`config.mk`:
```
export PLATFORM = ihp-sg13g2
export DESIGN_NAME = effect_noise_gate
export DESIGN_NICKNAME = d
export VERILOG_FILES = /design/src/rtl/effect_noise_gate.sv
export SDC_FILE = /design/constraint.sdc
export NUM_CORES = 1
export LEC_CHECK = 0
export BUFFER_PORTS_ARGS = -buffer_cell sg13g2_buf_2
export CORE_MARGIN = 18
export CORE_UTILIZATION = 35
export DETAILED_ROUTE_END_ITERATION = 8
export GPL_TIMING_DRIVEN = 0
export SLEW_MARGIN = 25
export SYNTH_ARGS = -nofsm -noshare
export SYNTH_HDL_FRONTEND = slang
export SYNTH_SLANG_ARGS = --single-unit
export TNS_END_PERCENT = 50
```
`constraint.sdc`:
```
create_clock -name i_clk -period 5.27 [get_ports i_clk]
set_input_delay 0 -clock i_clk [delete_from_list [all_inputs] [get_ports i_clk]]
set_output_delay 0 -clock i_clk [all_outputs]
set_load 0.1 [all_outputs]
```
`src/rtl/effect_noise_gate.sv`:
```
// Sample-rate noise gate: peak envelope follower driving a gain-ramping gate FSM.
// Define NOISE_GATE_STATUS_EN to expose o_gate_state and o_gain.
module effect_noise_gate #(
    parameter int HOLD_SAMPLES = 2400,
    parameter int ATTACK_STEP  = 1024,
    parameter int RELEASE_STEP = 32,
    parameter int DECAY_SHIFT  = 6
) (
    input  logic               i_clk,
    input  logic               i_rst,
    input  logic               i_valid,
    input  logic               i_enable,
    input  logic [2:0]         i_level_threshold,
    input  logic signed [15:0] i_data,
    output logic signed [15:0] o_data,
    output logic               o_valid
`ifdef NOISE_GATE_STATUS_EN
    ,
    output logic [2:0]         o_gate_state,
    output logic [16:0]        o_gain
`endif
);

    localparam logic [16:0] UNITY = 17'd32768;
    localparam int HOLD_W = (HOLD_SAMPLES > 1) ? $clog2(HOLD_SAMPLES) : 1;
    localparam logic [HOLD_W-1:0] HOLD_LAST = HOLD_W'(HOLD_SAMPLES - 1);
    localparam logic [16:0] REL_STEP = 17'(RELEASE_STEP);

    typedef enum logic [2:0] {
        CLOSED  = 3'd0,
        ATTACK  = 3'd1,
        OPEN    = 3'd2,
        HOLD    = 3'd3,
        RELEASE = 3'd4
    } state_t;

    state_t              state_q, state_d;
    logic [16:0]         gain_q, gain_d;
    logic [15:0]         env_q, env_d;
    logic [HOLD_W-1:0]   hold_q, hold_d;
    logic signed [15:0]  data_q, data_d;
    logic                valid_q;

    logic [15:0]         mag, decay, env_next, open_thr, close_thr;
    logic [17:0]         gain_up;
    logic [16:0]         gain_up_sat, gain_dn;
    logic signed [32:0]  product;
    logic                unused_product;

    // Product never exceeds 2^30 in magnitude, so bits [30:15] are the exact Q1.15 result
    assign product        = $signed({{17{i_data[15]}}, i_data}) * $signed({16'b0, gain_q});
    assign unused_product = ^{product[32:31], product[14:0]};

    always_comb begin
        if (i_data[15]) begin
            mag = (i_data == 16'sh8000) ? 16'h7FFF : 16'(-i_data);
        end else begin
            mag = i_data;
        end
        decay = env_q >> DECAY_SHIFT;
        if (decay == 16'd0) begin
            decay = 16'd1;
        end
        if (mag >= env_q) begin
            env_next = mag;
        end else if (env_q > decay) begin
            env_next = env_q - decay;
        end else begin
            env_next = 16'd0;
        end
        open_thr  = 16'd64 << i_level_threshold;
        close_thr = open_thr - (open_thr >> 2);
        gain_up     = {1'b0, gain_q} + 18'(ATTACK_STEP);
        gain_up_sat = (gain_up > {1'b0, UNITY}) ? UNITY : gain_up[16:0];
        gain_dn     = (gain_q > REL_STEP) ? (gain_q - REL_STEP) : 17'd0;
    end

    // Gate FSM: bypass overrides every cycle, otherwise decisions happen only on valid samples
    always_comb begin
        state_d = state_q;
        gain_d  = gain_q;
        hold_d  = hold_q;
        env_d   = env_q;
        data_d  = data_q;
        if (i_valid) begin
            env_d  = env_next;
            data_d = i_enable ? product[30:15] : i_data;
        end
        if (!i_enable) begin
            state_d = OPEN;
            gain_d  = UNITY;
            hold_d  = '0;
        end else if (i_valid) begin
            case (state_q)
                CLOSED: begin
                    gain_d = 17'd0;
                    if (env_next >= open_thr) begin
                        gain_d  = gain_up_sat;
                        state_d = (gain_up_sat == UNITY) ? OPEN : ATTACK;
                    end
                end
                ATTACK: begin
                    gain_d = gain_up_sat;
                    if (gain_up_sat == UNITY) begin
                        state_d = OPEN;
                    end
                end
                OPEN: begin
                    gain_d = UNITY;
                    if (env_next < close_thr) begin
                        state_d = HOLD;
                        hold_d  = '0;
                    end
                end
                HOLD: begin
                    gain_d = UNITY;
                    if (env_next >= open_thr) begin
                        state_d = OPEN;
                    end else if (hold_q == HOLD_LAST) begin
                        state_d = RELEASE;
                    end else begin
                        hold_d = hold_q + HOLD_W'(1);
                    end
                end
                RELEASE: begin
                    // A re-trigger keeps this sample's gain and resumes the ramp from it
                    if (env_next >= open_thr) begin
                        state_d = ATTACK;
                    end else begin
                        gain_d = gain_dn;
                        if (gain_dn == 17'd0) begin
                            state_d = CLOSED;
                        end
                    end
                end
                default: begin
                    state_d = CLOSED;
                    gain_d  = 17'd0;
                end
            endcase
        end
    end

    always_ff @(posedge i_clk) begin
        if (i_rst) begin
            state_q <= CLOSED;
            gain_q  <= 17'd0;
            env_q   <= 16'd0;
            hold_q  <= '0;
            data_q  <= 16'sd0;
            valid_q <= 1'b0;
        end else begin
            state_q <= state_d;
            gain_q  <= gain_d;
            env_q   <= env_d;
            hold_q  <= hold_d;
            data_q  <= data_d;
            valid_q <= i_valid;
        end
    end

    assign o_data  = data_q;
    assign o_valid = valid_q;

`ifdef NOISE_GATE_STATUS_EN
    assign o_gate_state = state_q;
    assign o_gain       = gain_q;
`endif

endmodule

```
`ihp-sg13g2_excerpts/config.mk`:
```
# From ihp-sg13g2/config.mk (excerpt)
# A value set with ?= is a default, which the design's own settings replace.
export DONT_USE_CELLS += \
sg13g2_lgcp_1 \
sg13g2_sighold \
sg13g2_slgcp_1 \
sg13g2_dfrbp_2
export CORE_MARGIN ?= 17.5
export PLACE_DENSITY ?= 0.65
export MIN_ROUTING_LAYER    ?= Metal2
export MAX_ROUTING_LAYER    ?= Metal5
```
`ihp-sg13g2_excerpts/tech.lef`:
```
# From ihp-sg13g2/lef/sg13g2_tech.lef (excerpt)
LAYER Metal1
  TYPE ROUTING ;
  DIRECTION HORIZONTAL ;
  PITCH 0.42 ;
  WIDTH 0.16 ;
END Metal1
LAYER Metal2
  TYPE ROUTING ;
  DIRECTION VERTICAL ;
  PITCH 0.48 ;
  WIDTH 0.20 ;
END Metal2
LAYER Metal3
  TYPE ROUTING ;
  DIRECTION HORIZONTAL ;
  PITCH 0.42 ;
  WIDTH 0.20 ;
END Metal3
LAYER Metal4
  TYPE ROUTING ;
  DIRECTION VERTICAL ;
  PITCH 0.48 ;
  WIDTH 0.20 ;
END Metal4
LAYER Metal5
  TYPE ROUTING ;
  DIRECTION HORIZONTAL ;
  PITCH 0.42 ;
  WIDTH 0.20 ;
END Metal5
# From ihp-sg13g2/lef/sg13g2_stdcell.lef (excerpt)
SITE CoreSite
  CLASS CORE ;
  SIZE 0.48 BY 3.78 ;
END CoreSite
```
`ihp-sg13g2_excerpts/setRC.tcl`:
```
# From ihp-sg13g2/setRC.tcl (excerpt)
# kohm/um and pF/um, for estimates until the routed wires are extracted.
set_layer_rc -layer Metal2 -resistance 2.53519E-03 -capacitance 1.69121E-04
set_layer_rc -layer Metal3 -resistance 1.54329E-03 -capacitance 1.82832E-04
set_layer_rc -layer Metal4 -resistance 6.31424E-04 -capacitance 1.66454E-04
set_layer_rc -layer Metal5 -resistance 6.84051E-04 -capacitance 8.57431E-05
set_wire_rc -signal -resistance 2.07259E-03 -capacitance 1.73072E-04
set_wire_rc -clock -resistance 2.48603E-03 -capacitance 1.44812E-04
```
`ihp-sg13g2_excerpts/cells.lib`:
```
/* Parts of the Liberty data used for synthesis and timing (excerpt, values as in the source). It
   holds, for a selection of cell families, the type with the most instances after synthesis (run
   1). Some cells of the worst setup path after synthesis (run 1) are included. Delay tables are
   given for some arcs of that path, cut to the rows and columns near its slews and loads. Of an
   arc's conditions, only those that set its delay on the path are kept. The other tables are
   samples, cut to their first index points. Everything else is left out. */
/* ihp-sg13g2/lib/sg13g2_stdcell_typ_1p20V_25C.lib */
library (sg13g2_stdcell_typ_1p20V_25C) {
  delay_model : table_lookup;
  capacitive_load_unit (1,pf);
  leakage_power_unit : "1pW";
  time_unit : "1ns";
  voltage_unit : "1V";
  input_threshold_pct_fall : 50;
  input_threshold_pct_rise : 50;
  nom_temperature : 25;
  nom_voltage : 1.2;
  output_threshold_pct_fall : 50;
  output_threshold_pct_rise : 50;
  slew_lower_threshold_pct_fall : 20;
  slew_lower_threshold_pct_rise : 20;
  slew_upper_threshold_pct_fall : 80;
  slew_upper_threshold_pct_rise : 80;
  operating_conditions (sg13g2_stdcell_typ_1p20V_25C) {
    process : 1;
    temperature : 25;
    voltage : 1.2;
  }
  power_lut_template (POWER_7x7ds1) {
    variable_1 : input_transition_time;
    variable_2 : total_output_net_capacitance;
  }
  lu_table_template (TIMING_DELAY_7x7ds1) {
    variable_1 : input_net_transition;
    variable_2 : total_output_net_capacitance;
  }
  cell (sg13g2_a22oi_1) {
    area : 10.8486;
    pin (Y) {
      direction : "output";
      function : "!((A1*A2)+(B1*B2))";
      timing () {
        related_pin : "A1";
        timing_sense : negative_unate;
        timing_type : combinational;
        when : "(A2 * B1)";
        cell_fall (TIMING_DELAY_7x7ds1) {
          index_1 ("0.0186, 0.0966");
          index_2 ("0.001, 0.0234");
          values ( \
            "0.0444888, 0.13967", \
            "0.0760862, 0.181709" \
          );
        }
      }
    }
    pin (A1) {
      direction : "input";
      capacitance : 0.00310361;
    }
    pin (A2) {
      direction : "input";
      capacitance : 0.00309569;
    }
    pin (B1) {
      direction : "input";
      capacitance : 0.00303787;
    }
    pin (B2) {
      direction : "input";
      capacitance : 0.00301539;
    }
  }
  cell (sg13g2_and2_1) {
    area : 9.072;
    pin (X) {
      direction : "output";
      function : "(A*B)";
      timing () {
        related_pin : "B";
        timing_sense : positive_unate;
        timing_type : combinational;
        cell_rise (TIMING_DELAY_7x7ds1) {
          index_1 ("0.0186, 0.0966");
          index_2 ("0.001, 0.0234, 0.039");
          values ( \
            "0.0708644, 0.139707, 0.183297", \
            "0.101782, 0.171414, 0.21506" \
          );
        }
      }
    }
    pin (A) {
      direction : "input";
      capacitance : 0.00254256;
    }
    pin (B) {
      direction : "input";
      capacitance : 0.00253612;
    }
  }
  cell (sg13g2_buf_1) {
    area : 7.2576;
    pin (X) {
      direction : "output";
      function : "A";
      timing () {
        related_pin : "A";
        timing_sense : positive_unate;
        timing_type : combinational;
        cell_rise (TIMING_DELAY_7x7ds1) {
          index_1 ("0.0186, 0.0966");
          index_2 ("0.001, 0.0234");
          values ( \
            "0.0497009, 0.115315", \
            "0.0829743, 0.149228" \
          );
        }
      }
    }
    pin (A) {
      direction : "input";
      capacitance : 0.00226339;
    }
  }
  cell (sg13g2_nand2_1) {
    area : 7.2576;
    cell_leakage_power : 81.2456;
    pin (Y) {
      direction : "output";
      function : "!(A*B)";
    }
    pin (A) {
      direction : "input";
      capacitance : 0.00288593;
    }
    pin (B) {
      direction : "input";
      capacitance : 0.00297812;
    }
  }
  cell (sg13g2_nor2_1) {
    area : 7.2576;
    cell_leakage_power : 82.9235;
    pin (Y) {
      direction : "output";
      function : "!(A+B)";
      timing () {
        related_pin : "A";
        timing_sense : negative_unate;
        timing_type : combinational;
        cell_fall (TIMING_DELAY_7x7ds1) {
          index_1 ("0.174, 0.3294, 0.6408");
          index_2 ("0.001, 0.0234");
          values ( \
            "0.0665129, 0.158645", \
            "0.0866908, 0.21205", \
            "0.113926, 0.290583" \
          );
        }
      }
    }
    pin (A) {
      direction : "input";
      capacitance : 0.00304068;
    }
    pin (B) {
      direction : "input";
      capacitance : 0.00291906;
    }
  }
  cell (sg13g2_o21ai_1) {
    area : 9.072;
    cell_leakage_power : 126.64;
    pin (Y) {
      direction : "output";
      function : "!((A1+A2)*B1)";
      timing () {
        related_pin : "B1";
        timing_sense : negative_unate;
        timing_type : combinational;
        when : "(!A1 * A2)";
        cell_rise (TIMING_DELAY_7x7ds1) {
          index_1 ("0.0186, 0.0966, 0.174");
          index_2 ("0.001, 0.0234");
          values ( \
            "0.0262113, 0.103863", \
            "0.049992, 0.147256", \
            "0.0625123, 0.18345" \
          );
        }
      }
    }
    pin (A1) {
      direction : "input";
      capacitance : 0.00337155;
    }
    pin (A2) {
      direction : "input";
      capacitance : 0.0033406;
    }
    pin (B1) {
      direction : "input";
      capacitance : 0.00320963;
    }
  }
  cell (sg13g2_xnor2_1) {
    area : 14.5152;
    cell_leakage_power : 194.767;
    pin (Y) {
      direction : "output";
      function : "!(A^B)";
      timing () {
        related_pin : "B";
        timing_sense : non_unate;
        timing_type : combinational;
        cell_rise (TIMING_DELAY_7x7ds1) {
          index_1 ("0.0186, 0.0966");
          index_2 ("0.001, 0.0234, 0.039");
          values ( \
            "0.04714, 0.18021, 0.270233", \
            "0.0754391, 0.216223, 0.306536" \
          );
        }
      }
      internal_power () {
        related_pin : "B";
        rise_power (POWER_7x7ds1) {
          index_1 ("0.0186, 0.0966");
          index_2 ("0.001, 0.0234, 0.039");
          values ( \
            "0.00795466, 0.0079216, 0.00774113", \
            "0.00761747, 0.00777512, 0.00773681" \
          );
        }
      }
    }
    pin (A) {
      direction : "input";
      capacitance : 0.00562179;
    }
    pin (B) {
      direction : "input";
      capacitance : 0.00508831;
    }
  }
}
```
# Word-level counts from Yosys, hierarchy flattened
# Index checks and enable logic that the tools add are counted.
[word_totals]
ff_bits = 65
input_bits = 23
output_inout_bits = 17
word_cells = 84
[op_classes]
addsub = 6
multipliers = 1
n_lt_le_gt_ge = 6
eq_ne = 22
shift = 1
mux = 28
bitwise = 1
n_reduce_logical = 11
[ops]
columns = ["op", "count"]
rows = [
  ["two-way mux 16 bit", 7],
  ["two-way mux 17 bit", 4],
  ["case mux 17 bit (4 select lines)", 1],
  ["two-way mux 12 bit", 3],
  [">= comparator 16 bit", 2],
  ["multiplier 16 x 18 -> 31 bit", 1],
  ["case mux 12 bit (2 select lines)", 1],
  ["two-way mux 3 bit", 7],
  ["adder 17 x 11 -> 18 bit (second input constant)", 1],
  ["> comparator 18 x 16 -> 1 bit (second input constant)", 1],
  ["!= test 3 bit (second input constant)", 6],
  ["equality test 17 x 16 -> 1 bit (second input constant)", 1],
  ["> comparator 17 x 6 -> 1 bit (second input constant)", 1],
  ["zero test 17 bit", 1],
  ["subtractor 17 x 6 -> 17 bit (second input constant)", 1],
  ["equality test 16 bit (second input constant)", 1],
  ["> comparator 16 bit", 1],
  ["zero test 16 bit", 1],
  ["< comparator 16 bit", 1],
  ["negation 16 bit", 1],
  ["left shift 7 x 3 -> 16 bit (first input constant)", 1],
  ["subtractor 16 x 14 -> 16 bit", 1],
  ["subtractor 16 bit", 1],
  ["case mux 3 bit (5 select lines)", 1],
  ["other kinds (16)", 29],
]

# Logic depth before layout (Yosys ltp)
# Gate-level depths: netlist (run 1).
[logic_depth]
ltp_word = 10
ltp_mapped = 37
mapped_depth_nobuf = 26

# Least setup slack after synthesis (run 1)
# No wires, ideal clock.
[synth_timing]
path_kind = "register -> register"
start = "register gain_q[1]"
end = "register data_q[13] (netlist: o_data[13])"
setup_ns = 0.138
arrival_time_ns = 3.625
t_required_ns = 5.132
setup_slack_ns = 1.507
stages_incl_launch_ff = 35
path_buffers = 8
period_less_slack_ns = 3.763
cell_sequence = "dfrbpq_1 buf_8 and2_1 buf_1 and3_1 buf_1 xnor2_1 xor2_1 xor2_1 xnor2_1 xnor2_1 nor2_1 and2_1 or4_1 xnor2_1 a21oi_2 or3_1 o21ai_1 buf_2 a21oi_2 o21ai_1 buf_2 nand3_1 o21ai_1 buf_4 a22oi_1 buf_4 or2_1 buf_2 a21oi_2 nor2b_2 a21oi_2 o21ai_1 xnor2_1 a221oi_1"
[synth_via]
elab_chain_cells = 2
[synth_lines]
columns = ["item", "line", "text"]
rows = [
  ["start: declaration", "38", "logic [16:0] gain_q, gain_d;"],
  ["start signal: assignment", "154", "gain_q <= gain_d;"],
  ["multiplier 16 x 18 -> 31 bit", "51", "assign product = $signed({{17{i_data[15]}}, i_data}) * $signed({16'b0, gain_q});"],
  ["two-way mux 16 bit", "87", "data_d = i_enable ? product[30:15] : i_data;"],
  ["end signal: assignment", "157", "data_q <= data_d;"],
  ["end: declaration", "41", "logic signed [15:0] data_q, data_d;"],
]
# No other way between the ends.
# A chain may end at the register's enable or synchronous reset.

# Worst setup path in the final report (run 1)
[layout_timing]
start = "register gain_q[7]"
end = "register data_q[12] (netlist: o_data[12])"
# Same word-level chain as after synthesis.

# Cells and area after synthesis (run 1), for the excerpt's cell types
[synth_cells_by_type]
columns = ["lib_cell", "count", "area_um2"]
rows = [
  ["nand2_1", 461, 3345.8],
  ["xnor2_1", 374, 5428.7],
  ["o21ai_1", 286, 2594.6],
  ["nor2_1", 267, 1937.8],
  ["buf_1", 160, 1161.2],
  ["and2_1", 87, 789.3],
  ["a22oi_1", 77, 835.3],
  ["other types (32)", 1161, 15384.3],
  ["all cells", 2873, 31476.9],
]

# Worst setup path after synthesis (run 1), arc by arc
# No wires, ideal clock.
[synth_launch]
path_kind = "register -> register"
launch_clk_at_ns = 0.0000
[synth_arcs]
columns = ["lib_cell", "arc", "edges", "input_transition_ns", "fanout", "load_pF", "cell_delay_ns", "out_arrival_ns"]
rows = [
  ["dfrbpq_1", "CLK -> Q", "rise -> rise", 0.0000, 1, 0.0087, 0.1698, 0.1698],
  ["buf_8", "A -> X", "rise -> rise", 0.0467, 9, 0.0262, 0.0794, 0.2492],
  ["and2_1", "B -> X", "rise -> rise", 0.0278, 1, 0.0023, 0.0785, 0.3276],
  ["buf_1", "A -> X", "rise -> rise", 0.0240, 5, 0.0140, 0.0900, 0.4176],
  ["and3_1", "C -> X", "rise -> rise", 0.0663, 1, 0.0023, 0.1251, 0.5427],
  ["buf_1", "A -> X", "rise -> rise", 0.0299, 3, 0.0107, 0.0828, 0.6256],
  ["xnor2_1", "A -> Y", "rise -> rise", 0.0534, 1, 0.0052, 0.0996, 0.7252],
  ["xor2_1", "B -> X", "rise -> rise", 0.0915, 2, 0.0076, 0.1424, 0.8676],
  ["xor2_1", "B -> X", "rise -> rise", 0.0976, 3, 0.0115, 0.1677, 1.0353],
  ["xnor2_1", "A -> Y", "rise -> rise", 0.1263, 1, 0.0051, 0.1248, 1.1601],
  ["xnor2_1", "B -> Y", "rise -> rise", 0.0837, 5, 0.0171, 0.1713, 1.3313],
  ["nor2_1", "A -> Y", "rise -> fall", 0.1773, 2, 0.0058, 0.0867, 1.4180],
  ["(+11 left out)", "-", "-", "-", "-", "-", "-", "-"],
  ["o21ai_1", "B1 -> Y", "fall -> rise", 0.0912, 1, 0.0039, 0.0606, 2.6581],
  ["buf_4", "A -> X", "rise -> rise", 0.0787, 5, 0.0155, 0.1150, 2.7731],
  ["a22oi_1", "A1 -> Y", "rise -> fall", 0.0353, 1, 0.0036, 0.0623, 2.8354],
  ["buf_4", "A -> X", "fall -> fall", 0.0565, 6, 0.0231, 0.0960, 2.9314],
  ["or2_1", "B -> X", "fall -> fall", 0.0336, 1, 0.0026, 0.0967, 3.0282],
  ["buf_2", "A -> X", "fall -> fall", 0.0274, 3, 0.0114, 0.0791, 3.1073],
  ["a21oi_2", "B1 -> Y", "fall -> rise", 0.0310, 2, 0.0050, 0.0564, 3.1637],
  ["nor2b_2", "B_N -> Y", "rise -> rise", 0.0505, 2, 0.0088, 0.1170, 3.2807],
  ["a21oi_2", "B1 -> Y", "rise -> fall", 0.0609, 2, 0.0055, 0.0373, 3.3180],
  ["o21ai_1", "A1 -> Y", "fall -> rise", 0.0582, 1, 0.0051, 0.1104, 3.4284],
  ["xnor2_1", "B -> Y", "rise -> fall", 0.0923, 1, 0.0030, 0.0753, 3.5038],
  ["a221oi_1", "B2 -> Y", "fall -> rise", 0.0453, 1, 0.0014, 0.1209, 3.6246],
]
[synth_path_end]
arrival_time_ns = 3.6246
t_required_ns = 5.1318
setup_slack_ns = 1.5072

==> impl_metrics.toml, run 1 <==
[cts]
cts_tree = "done"
clock_path_buffers = 2
cts_sinks = 65
htree_levels = 4
clk_pin_slew_ps = 20
cts-buffers-inserted = 17
clkLatencyLatePin_ps = 230
cts_root_buf = "buf_16"

[route]
drt_iter0_drc = 1234
dr.pass1.iters = 5
drt-wirelength-per-cell_um = 26.1
wirelength_um = 82000
vias_per_cell = 6.23
vias = 19597
ant_nets = 0
drcViolationCount = 0

[final_layout]
finalNetCount = 3156
fillCellCount = 6044
antenna_cells = 0
drive_above_1_share_pct = 7.06
multi_input_area_mm2 = 0.0247
seqCellArea_mm2 = 0.00318
syn2layout_area_growth_pct = 8.69

[worst_setup_path]
crit_slowest_cell = "xnor2_1"
cpMostUsedCell = "xnor2_1"
worstPathMaxFanout = 8
r2r_slack_ps = 320
critPathCaptureType = "flip-flop"
critPathKind = "reg -> reg"
critPathRequiredTime_ps = 5360
cp-endpoint = "o_data[12]"
start_kind = "flip-flop"
ff2ff_path_depth = 33
critPathMaxStageDelay_ps = 230
reg2reg_to = "o_data[12]"
startpoint = "gain_q[7]"
critPathArrivalTime_ps = 5040
reg2reg_from = "gain_q[7]"

[die]
dieWidth_um = 336
io_pins = 40
taps = 0
core_area_mm2 = 0.0894
rows = 79
initial_core_util_pct = 35.2
dieArea_mm2 = 0.113
fp.dieH_um = 336

[yosys]
synth_mux_area_share_pct = 1.15
synth-simple-area-share_pct = 33.5
ys_top_cells_by_count = "461 x nand2_1, 374 x xnor2_1, 286 x o21ai_1"
synth.largest_area_cell = "xnor2_1"
synth.most_common_cell = "nand2_1"
synth_top_area_share_pct = 17.2
synth.yosys.seq_area_share_pct = 10.1
syn_area_mm2 = 0.0315
synth-xor-area-share_pct = 22.6
synth_compound_area_share_pct = 21.0
synth_cell_types = 39
synth_comb_area_leader = "simple AND/OR/NAND/NOR gates"
ys_seq_elements = 65
synth_flop_cell = "dfrbpq_1"
synth_cells = 2873
netlist_top_cells_area = "xnor2_1 17%, nand2_1 11%, dfrbpq_1 10%"
syn_area_per_cell_um2 = 11.0
yosys_warnings = 1

[timing]
fin_crit_ps = 4950
fin_crit_sh_pct = 94.0
maxSlewViolCount = 0
final-setup-viol-count = 0
worst_hold_slack_ps = 126
slew_headroom_pct = 84.1
skew_ps = 11.6
fmaxAchievable_mhz = 202
worstMarginPinSlew_ps = 399
drv_fanout = 1
hold_viol_final = 0

[hold_path]
hp-class = "in -> reg"
holdPathStages = 5

[placed_design]
place.gp.congestion = 0.493
numPortBuffers = 18
hpwl_um = 68900

[global_route]
antenna_found_initial = 0
grt_pass1_wl_um = 123000
grt_use_total_pct = 9.29
grt_max_degree = 17
gr-total-overflow = 0
grt_pass1_vias = 18487

[job]
drv_cap = 0

[power_and_ir_drop]
powerDensity_mw_per_mm2 = 61.2
p_leak_nw = 3580
vdd.ir_drop.worst_uv = 22800
p_total_mw = 2.09

[run_status]
violations = "max-fanout violations"
outcome = "finished, violations left"
[report_power, final]
part           internal (mW)  total [mW]  switching [mW]
combinational          0.270       0.714           0.444
sequential             0.697       0.701         0.00473
clock                  0.473       0.679           0.203
[state kept, by name, summed over array words and instances, names as in the netlist]
| signal | flops |
|---|---|
| env_q | 16 |
| gain_q | 17 |
| hold_q | 12 |
| o_data | 16 |
| o_valid | 1 |
| state_q | 3 |
[cells in the final DEF, fill, tap and decap left out, types with 53 or more instances in the layout]
cell type	count
nand4_1	53
dfrbpq_1	65
a21oi_1	178
nand2b_1	74
buf_2	91
nand2_1	460
and2_1	87
inv_1	105
xor2_1	117
tiehi	65
a21o_1	67
buf_1	290
a22oi_1	77
xnor2_1	374
o21ai_1	286
nand3_1	57
or2_1	81
nor2_1	266
[worst max-delay path: cells and delay by family (launching register included)]
kind | cells | cell delay [ps]
simple gates | 6 | 770
buf+inv | 9 | 1400
compound gates | 11 | 1190
flops | 1 | 190
xor+xnor | 7 | 1220
[stage by stage]
| step | TNS, ps | setup WS (ps) | util (%) | instance area [um^2] | cells |
|---|---|---|---|---|---|
| 4_1_cts | 0 | 4.07 | 37.9 | 33900 | 3120 |
| 6_report | 0 | 318 | 38.3 | 34200 | 3146 |
| 3_3_place_gp | 0 | 590 | 35.9 | 32100 | 2955 |
| 5_1_grt | -14.4 | -14.4 | 38.3 | 34200 | 3146 |
| 3_5_place_dp | -4750 | -287 | 37.0 | 33100 | 3085 |
| 2_1_floorplan | 0 | 1510 | - | 31900 | 2937 |
[how the worst min path moves through the flow]
| stage | from | endpoint | slack, ps |
|---|---|---|---|
| floorplan | i_rst | o_valid | 190 |
| global placement | i_rst | env_q[5] | 260 |
| detailed placement | i_rst | env_q[5] | 270 |
| CTS | i_valid | o_data[12] | 80 |
| global route | i_valid | o_data[12] | 110 |
| finish | i_valid | o_data[12] | 130 |
[logic make-up (layout without fill, tap and decap cells)]
group | count (synthesis) | after routing
XOR/XNOR | 491 | 491
AND/OR/NAND/NOR | 1261 | 1261
multiplexers | 20 | 20
flip-flops | 65 | 65
buffers and inverters | 376 | 585
AO/OA/AOI/OAI | 659 | 659
other | 1 | 65
[repair_timing]
item / CTS / global route
resized for setup: 0 / 26
hold buffers: 1 / 0
endpoints found under the hold margin: 1 / 0
endpoints found under the setup margin: 10 / 40
pin swaps: 1 / 18
setup buffers: 2 / 26
[layout make-up]
class	instances	share of cell area, %
Tie cell	65	1.38
Clock buffer	17	2.25
Clock inverter	15	0.239
Timing Repair Buffer	177	4.05
Sequential cell	65	9.31
Buffer	284	9.15
Inverter	92	1.48
Multi-Input combinational cell	2431	72.1
[layer usage]
layer	vias to the layer above	track usage [%]	wire length, um
Metal5	-	0.0212	443
Metal4	38	0.391	6210
Metal3	719	15.5	37300
Metal2	8841	21.9	38000
Metal1	9999	-	-
(Power assumes the default switching activity.)
==> inputs of run 2 (changes only) <==
- CTS_CLUSTER_SIZE: not set -> 8
- PLACE_DENSITY: not set -> 0.56
- clock period: 5.27 -> 5.3 ns (I/O delays scaled with it)
==> run 2 against run 1 <==
Against the previous run:
- the flow still finishes with violations (max-fanout violations)
- core utilization increased by 0.15 points
- sequential cell count unchanged
- non-clock buffer count increased by 12
- combinational power increased by 1%
- global-route usage increased by 0.73 points
- sequential share of layout area about the same
- clock-buffer cell count unchanged
- clock skew decreased by 6.9 ps
- largest cell class unchanged
==> impl_metrics.toml, run 2 (synthesized netlist as in run 1, its figures left out) <==
[global_route]
gr-total-overflow = 0
grt_pass1_wl_um = 132000
grt_pass1_vias = 18869
grt_use_total_pct = 10.0
antenna_found_initial = 1
grt_max_degree = 17

[final_layout]
finalNetCount = 3168
top_register = "gain_q"
final_cells = 3158
drive_above_1_share_pct = 7.31
fin_area_mm2 = 0.0343
final_common_cell = "nand2_1"
largest_reg_flops = 17
most-common-layout-cells = "460 x nand2_1, 374 x xnor2_1, 299 x buf_1"
antenna_cells = 0
syn2layout_area_growth_pct = 9.10

[timing]
fmaxAchievable_mhz = 199
drv_fanout = 1
skew_ps = 4.69
maxSlewViolCount = 0
fin_crit_ps = 5010
worstMarginPinSlew_ps = 450
hold_viol_final = 0
fin_crit_sh_pct = 94.6
grt_setup_unrepaired = "yes"
worst_hold_slack_ps = 84.3
final-setup-viol-count = 0
slew_headroom_pct = 82.1

[route]
drcViolationCount = 0
wl_metal2_um = 42600
drt_iter0_drc = 1386
wirelength_um = 88500
wl_metal4_um = 6260
vias_per_cell = 6.38
dr.pass1.iters = 5
ant_nets = 0
drt-wirelength-per-cell_um = 28.0
vias = 20139
dr_wl_metal3_um = 39400

[placed_design]
dp.cells = 3085
hpwl_um = 74800
postPlaceCellArea_mm2 = 0.0331
place.gp.congestion = 0.487
numPortBuffers = 18

[power_and_ir_drop]
p_leak_nw = 3570
powerDensity_mw_per_mm2 = 61.5
intPower_mw = 1.43
p_switching_mw = 0.677
clkPwrFrac_pct = 32.8
vdd.ir_drop.worst_uv = 3890
p_seq_share_pct = 33.1
p_sw_share_pct = 32.1
combinationalPowerShare_pct = 34.1

[hold_path]
hp-class = "in -> reg"
min_from = "i_rst"

[run_status]
violations = "max-fanout violations"
outcome = "finished, violations left"

[worst_setup_path]
critPathKind = "reg -> reg"
worstPathMaxFanout = 8
crit_slowest_cell = "nor3_1"
critPathMaxStageDelay_ps = 300
critPathCaptureType = "flip-flop"
startpoint = "gain_q[4]"
start_kind = "flip-flop"
critPathArrivalTime_ps = 5090
critPathRequiredTime_ps = 5380
cpMostUsedCell = "xnor2_1"
reg2reg_from = "gain_q[4]"

[die]
core_area_mm2 = 0.0894
rows = 79
initial_core_util_pct = 35.2
io_pins = 40
dieWidth_um = 336
dieArea_mm2 = 0.113
taps = 0
fp.dieH_um = 336

[cts]
clock_path_buffers = 2
clk_pin_slew_ps = 30
cts_tree = "done"
htree_levels = 4
clkLatencyLatePin_ps = 220
cts_sinks = 65
cts-buffers-inserted = 17
postCtsHoldBufs = 0
cts_root_buf = "buf_16"

[job]
drv_cap = 0
==> run 2: cell count changes in the layout (fill, tap and decap cells not counted), sizes merged <==
cell / change
dlygate4sd3: -1
buf: +13
==> run 2: layout make-up <==
class,count,area [um^2]
inverters,92,510
clock buffers,17,771
multi-input cells,2431,24700
fillers,6038,55100
tie cells,65,472
plain buffers,284,3140
repair buffers,189,1490
clock inverters,15,81.6
flip-flops and latches,65,3180
==> run 2: timing repair <==
action	CTS	global route
setup buffers	5	36
pin swaps	4	31
endpoints found under the setup margin	18	38
resized for setup	1	32
==> run 2: through the flow <==
stage	setup WS, ps	utilization (%)	TNS [ps]	total power [mW]
after floorplan	1540	-	0	1.23
after global placement	468	35.9	0	1.37
after detailed placement	-319	37.0	-5750	1.41
after CTS	54.6	38.0	0	2.11
after global routing	-66.3	38.4	-116	2.21
final	286	38.4	0	2.11
==> run 2: worst max-delay path, delay by kind of cell, from the launching register on <==
family	cells	cell delay, ps
buffers and inverters	10	1240
xor gates and xnor gates	8	1210
DFF	1	190
and+or+nand+nor	4	780
AOI/OAI and AO/OA	13	1460
==> run 2: power groups by stage <==
stage               combinational [mW]  sequential (mW)  clock, mW
floorplan                        0.492            0.737          0
global placement                 0.668            0.703          0
detailed placement               0.704            0.703          0
CTS                              0.708            0.698      0.705
global route                     0.787            0.699      0.728
finish                           0.721            0.698      0.693
==> run 2: worst paths after layout <==
kind / endpoint / slack [ps] / cells after the start
max: o_data[13] / 290 / 35
min: env_q[5] / 80 / 2
min reg2reg: o_data[0] / 310 / 2
max reg2reg: o_data[13] / 290 / 35
==> run 2: metal layers <==
| metal | GRT usage, % | share of wire, % | up-vias |
|---|---|---|---|
| Metal4 | 0.575 | 7.1 | 29 |
| Metal2 | 24.0 | 48 | 9268 |
| Metal3 | 16.3 | 45 | 824 |
| Metal5 | 0 | 0.30 | - |
| Metal1 | - | - | 10018 |
==> inputs of run 3 (changes only) <==
- PLACE_DENSITY: 0.56 -> 0.57
- clock period: 5.3 -> 4.3 ns (I/O delays scaled with it)
==> run 3 against run 2 <==
Against the previous run:
- the flow finishes with violations (max-fanout violations, negative setup slack)
- global-route usage down 0.098 points
- routed wire length is 0.68% higher
- clock-buffer cell count stayed put
- sequential cell count is the same
- clock power grew 22%
- highest routed layer unchanged
- worst hold slack lost 30 ps
- setup slack worse by 490 ps
- power up 28%
- die area stayed put
==> impl_metrics.toml, run 3 (synthesized netlist as in run 1, its figures left out) <==
[run_status]
outcome = "finished, violations left"
violations = "max-fanout violations, negative setup slack"

[power_and_ir_drop]
intPower_mw = 1.84
p_leak_nw = 3400
vdd.ir_drop.worst_uv = 3430
powerDensity_mw_per_mm2 = 72.3
p_seq_share_pct = 31.9
clkPwrFrac_pct = 31.2
combinationalPowerShare_pct = 36.9
p_sw_share_pct = 31.9
p_switching_mw = 0.865
p_total_mw = 2.71

[final_layout]
finalNetCount = 3405
drive_above_1_share_pct = 11.4
antenna_cells = 0
fillCellCount = 6004
top_register = "gain_q"
syn2layout_area_growth_pct = 19.0
final_common_cell = "buf_1"
largest_reg_flops = 17
fin_area_mm2 = 0.0375
most-common-layout-cells = "457 x buf_1, 440 x nand2_1, 374 x xnor2_1"

[route]
ant_nets = 0
vias_per_cell = 6.06
wirelength_um = 89100
drt_iter0_drc = 1213
drt-wirelength-per-cell_um = 26.3
drcViolationCount = 0
dr.pass1.iters = 5
vias = 20587

[die]
dieWidth_um = 336
rows = 79
fp.dieH_um = 336
initial_core_util_pct = 35.2
taps = 0
dieArea_mm2 = 0.113
core_area_mm2 = 0.0894
io_pins = 40

[job]
drv_cap = 0

[cts]
cts_root_buf = "buf_16"
cts_tree = "done"
htree_levels = 4
cts-buffers-inserted = 17
postCtsHoldBufs = 0
clock_path_buffers = 2
clkLatencyLatePin_ps = 220
clk_pin_slew_ps = 30
cts_sinks = 65

[timing]
worstMarginPinSlew_ps = 404
fin_crit_sh_pct = 105
drv_fanout = 1
finalWorstSetupSlack_ps = -202
fmaxAchievable_mhz = 222
grt_setup_unrepaired = "yes"
final-setup-viol-count = 8
skew_ps = 7.32
slew_headroom_pct = 83.9
fin_crit_ps = 4500
hold_viol_final = 0
maxSlewViolCount = 0

[worst_setup_path]
critPathArrivalTime_ps = 4570
cpMostUsedCell = "o21ai_1"
critPathCaptureType = "flip-flop"
crit_slowest_cell = "dfrbpq_1"
start_kind = "flip-flop"
critPathRequiredTime_ps = 4370
worstPathMaxFanout = 8
critPathMaxStageDelay_ps = 190
ff2ff_path_depth = 38
critPathKind = "reg -> reg"

[global_route]
grt_pass1_wl_um = 131000
gr-total-overflow = 0
grt_pass1_vias = 19266
grt_use_total_pct = 9.92
antenna_found_initial = 0
grt_max_degree = 17

[hold_path]
holdPathStages = 2
hp-class = "in -> reg"

[placed_design]
postPlaceCellArea_mm2 = 0.0331
numPortBuffers = 18
place.gp.congestion = 0.501
pre_cts_ws_ps = -1360
hpwl_um = 71600
[run 3: layout make-up]
class / count / area, um^2 / area share [%]
Buffer: 263 / 3180 / 8.48
Clock buffer: 17 / 771 / 2.06
Clock inverter: 15 / 81.6 / 0.218
Inverter: 92 / 512 / 1.37
Multi-Input combinational cell: 2431 / 25000 / 66.8
Sequential cell: 65 / 3200 / 8.53
Tie cell: 65 / 472 / 1.26
Timing Repair Buffer: 447 / 4220 / 11.3
[run 3: stage by stage]
stage | util [%] | setup TNS (ps) | instances | hold slack (ps)
2_1_floorplan | - | 0 | 2937 | 187
3_3_place_gp | 35.9 | -7570 | 2955 | 294
3_5_place_dp | 37.0 | -47360 | 3085 | 299
4_1_cts | 39.9 | -474 | 3248 | 28.9
5_1_grt | 41.9 | -3990 | 3395 | 28.8
6_report | 41.9 | -1000 | 3395 | 53.9
[run 3: routing by layer]
metal / vias up / GRT usage [%] / part of all wire [%] / wire [um]
Metal1: 10489 / - / - / -
Metal2: 9395 / 23.1 / 48 / 42900
Metal3: 692 / 16.7 / 46 / 40700
Metal4: 11 / 0.417 / 5.9 / 5290
Metal5: - / 0.0486 / 0.19 / 168
[run 3: worst paths after layout]
kind / startpoint / endpoint / slack [ps]
min: i_rst / env_q[5] / 50
min reg2reg: o_data[0] / o_data[0] / 300
max: gain_q[1] / o_data[13] / -200
max reg2reg: gain_q[1] / o_data[13] / -200
[run 3: timing repair]
| item | in CTS | in global routing |
|---|---|---|
| setup buffers | 135 | 165 |
| pin swaps | 112 | 179 |
| setup endpoints to repair | 47 | 43 |
| resized for setup | 138 | 138 |
| endpoints found under the hold margin | 0 | 0 |
[run 3: power groups by stage]
| stage | Sequential (mW) | Clock, mW | Combinational (mW) |
|---|---|---|---|
| global placement | 0.866 | 0 | 0.830 |
| floorplan | 0.909 | 0 | 0.607 |
| global route | 0.866 | 0.895 | 1.09 |
| CTS | 0.860 | 0.865 | 0.899 |
| finish | 0.865 | 0.846 | 0.999 |
| detailed placement | 0.866 | 0 | 0.860 |
[run 3: critical path: cells and delay by family, from the launching register on]
| kind | cells | cell delay (ps) |
|---|---|---|
| flops | 1 | 190 |
| simple gates | 6 | 750 |
| compound gates | 18 | 2010 |
| buf+inv | 12 | 1180 |
| xor+xnor | 1 | 100 |
| mux | 1 | 140 |
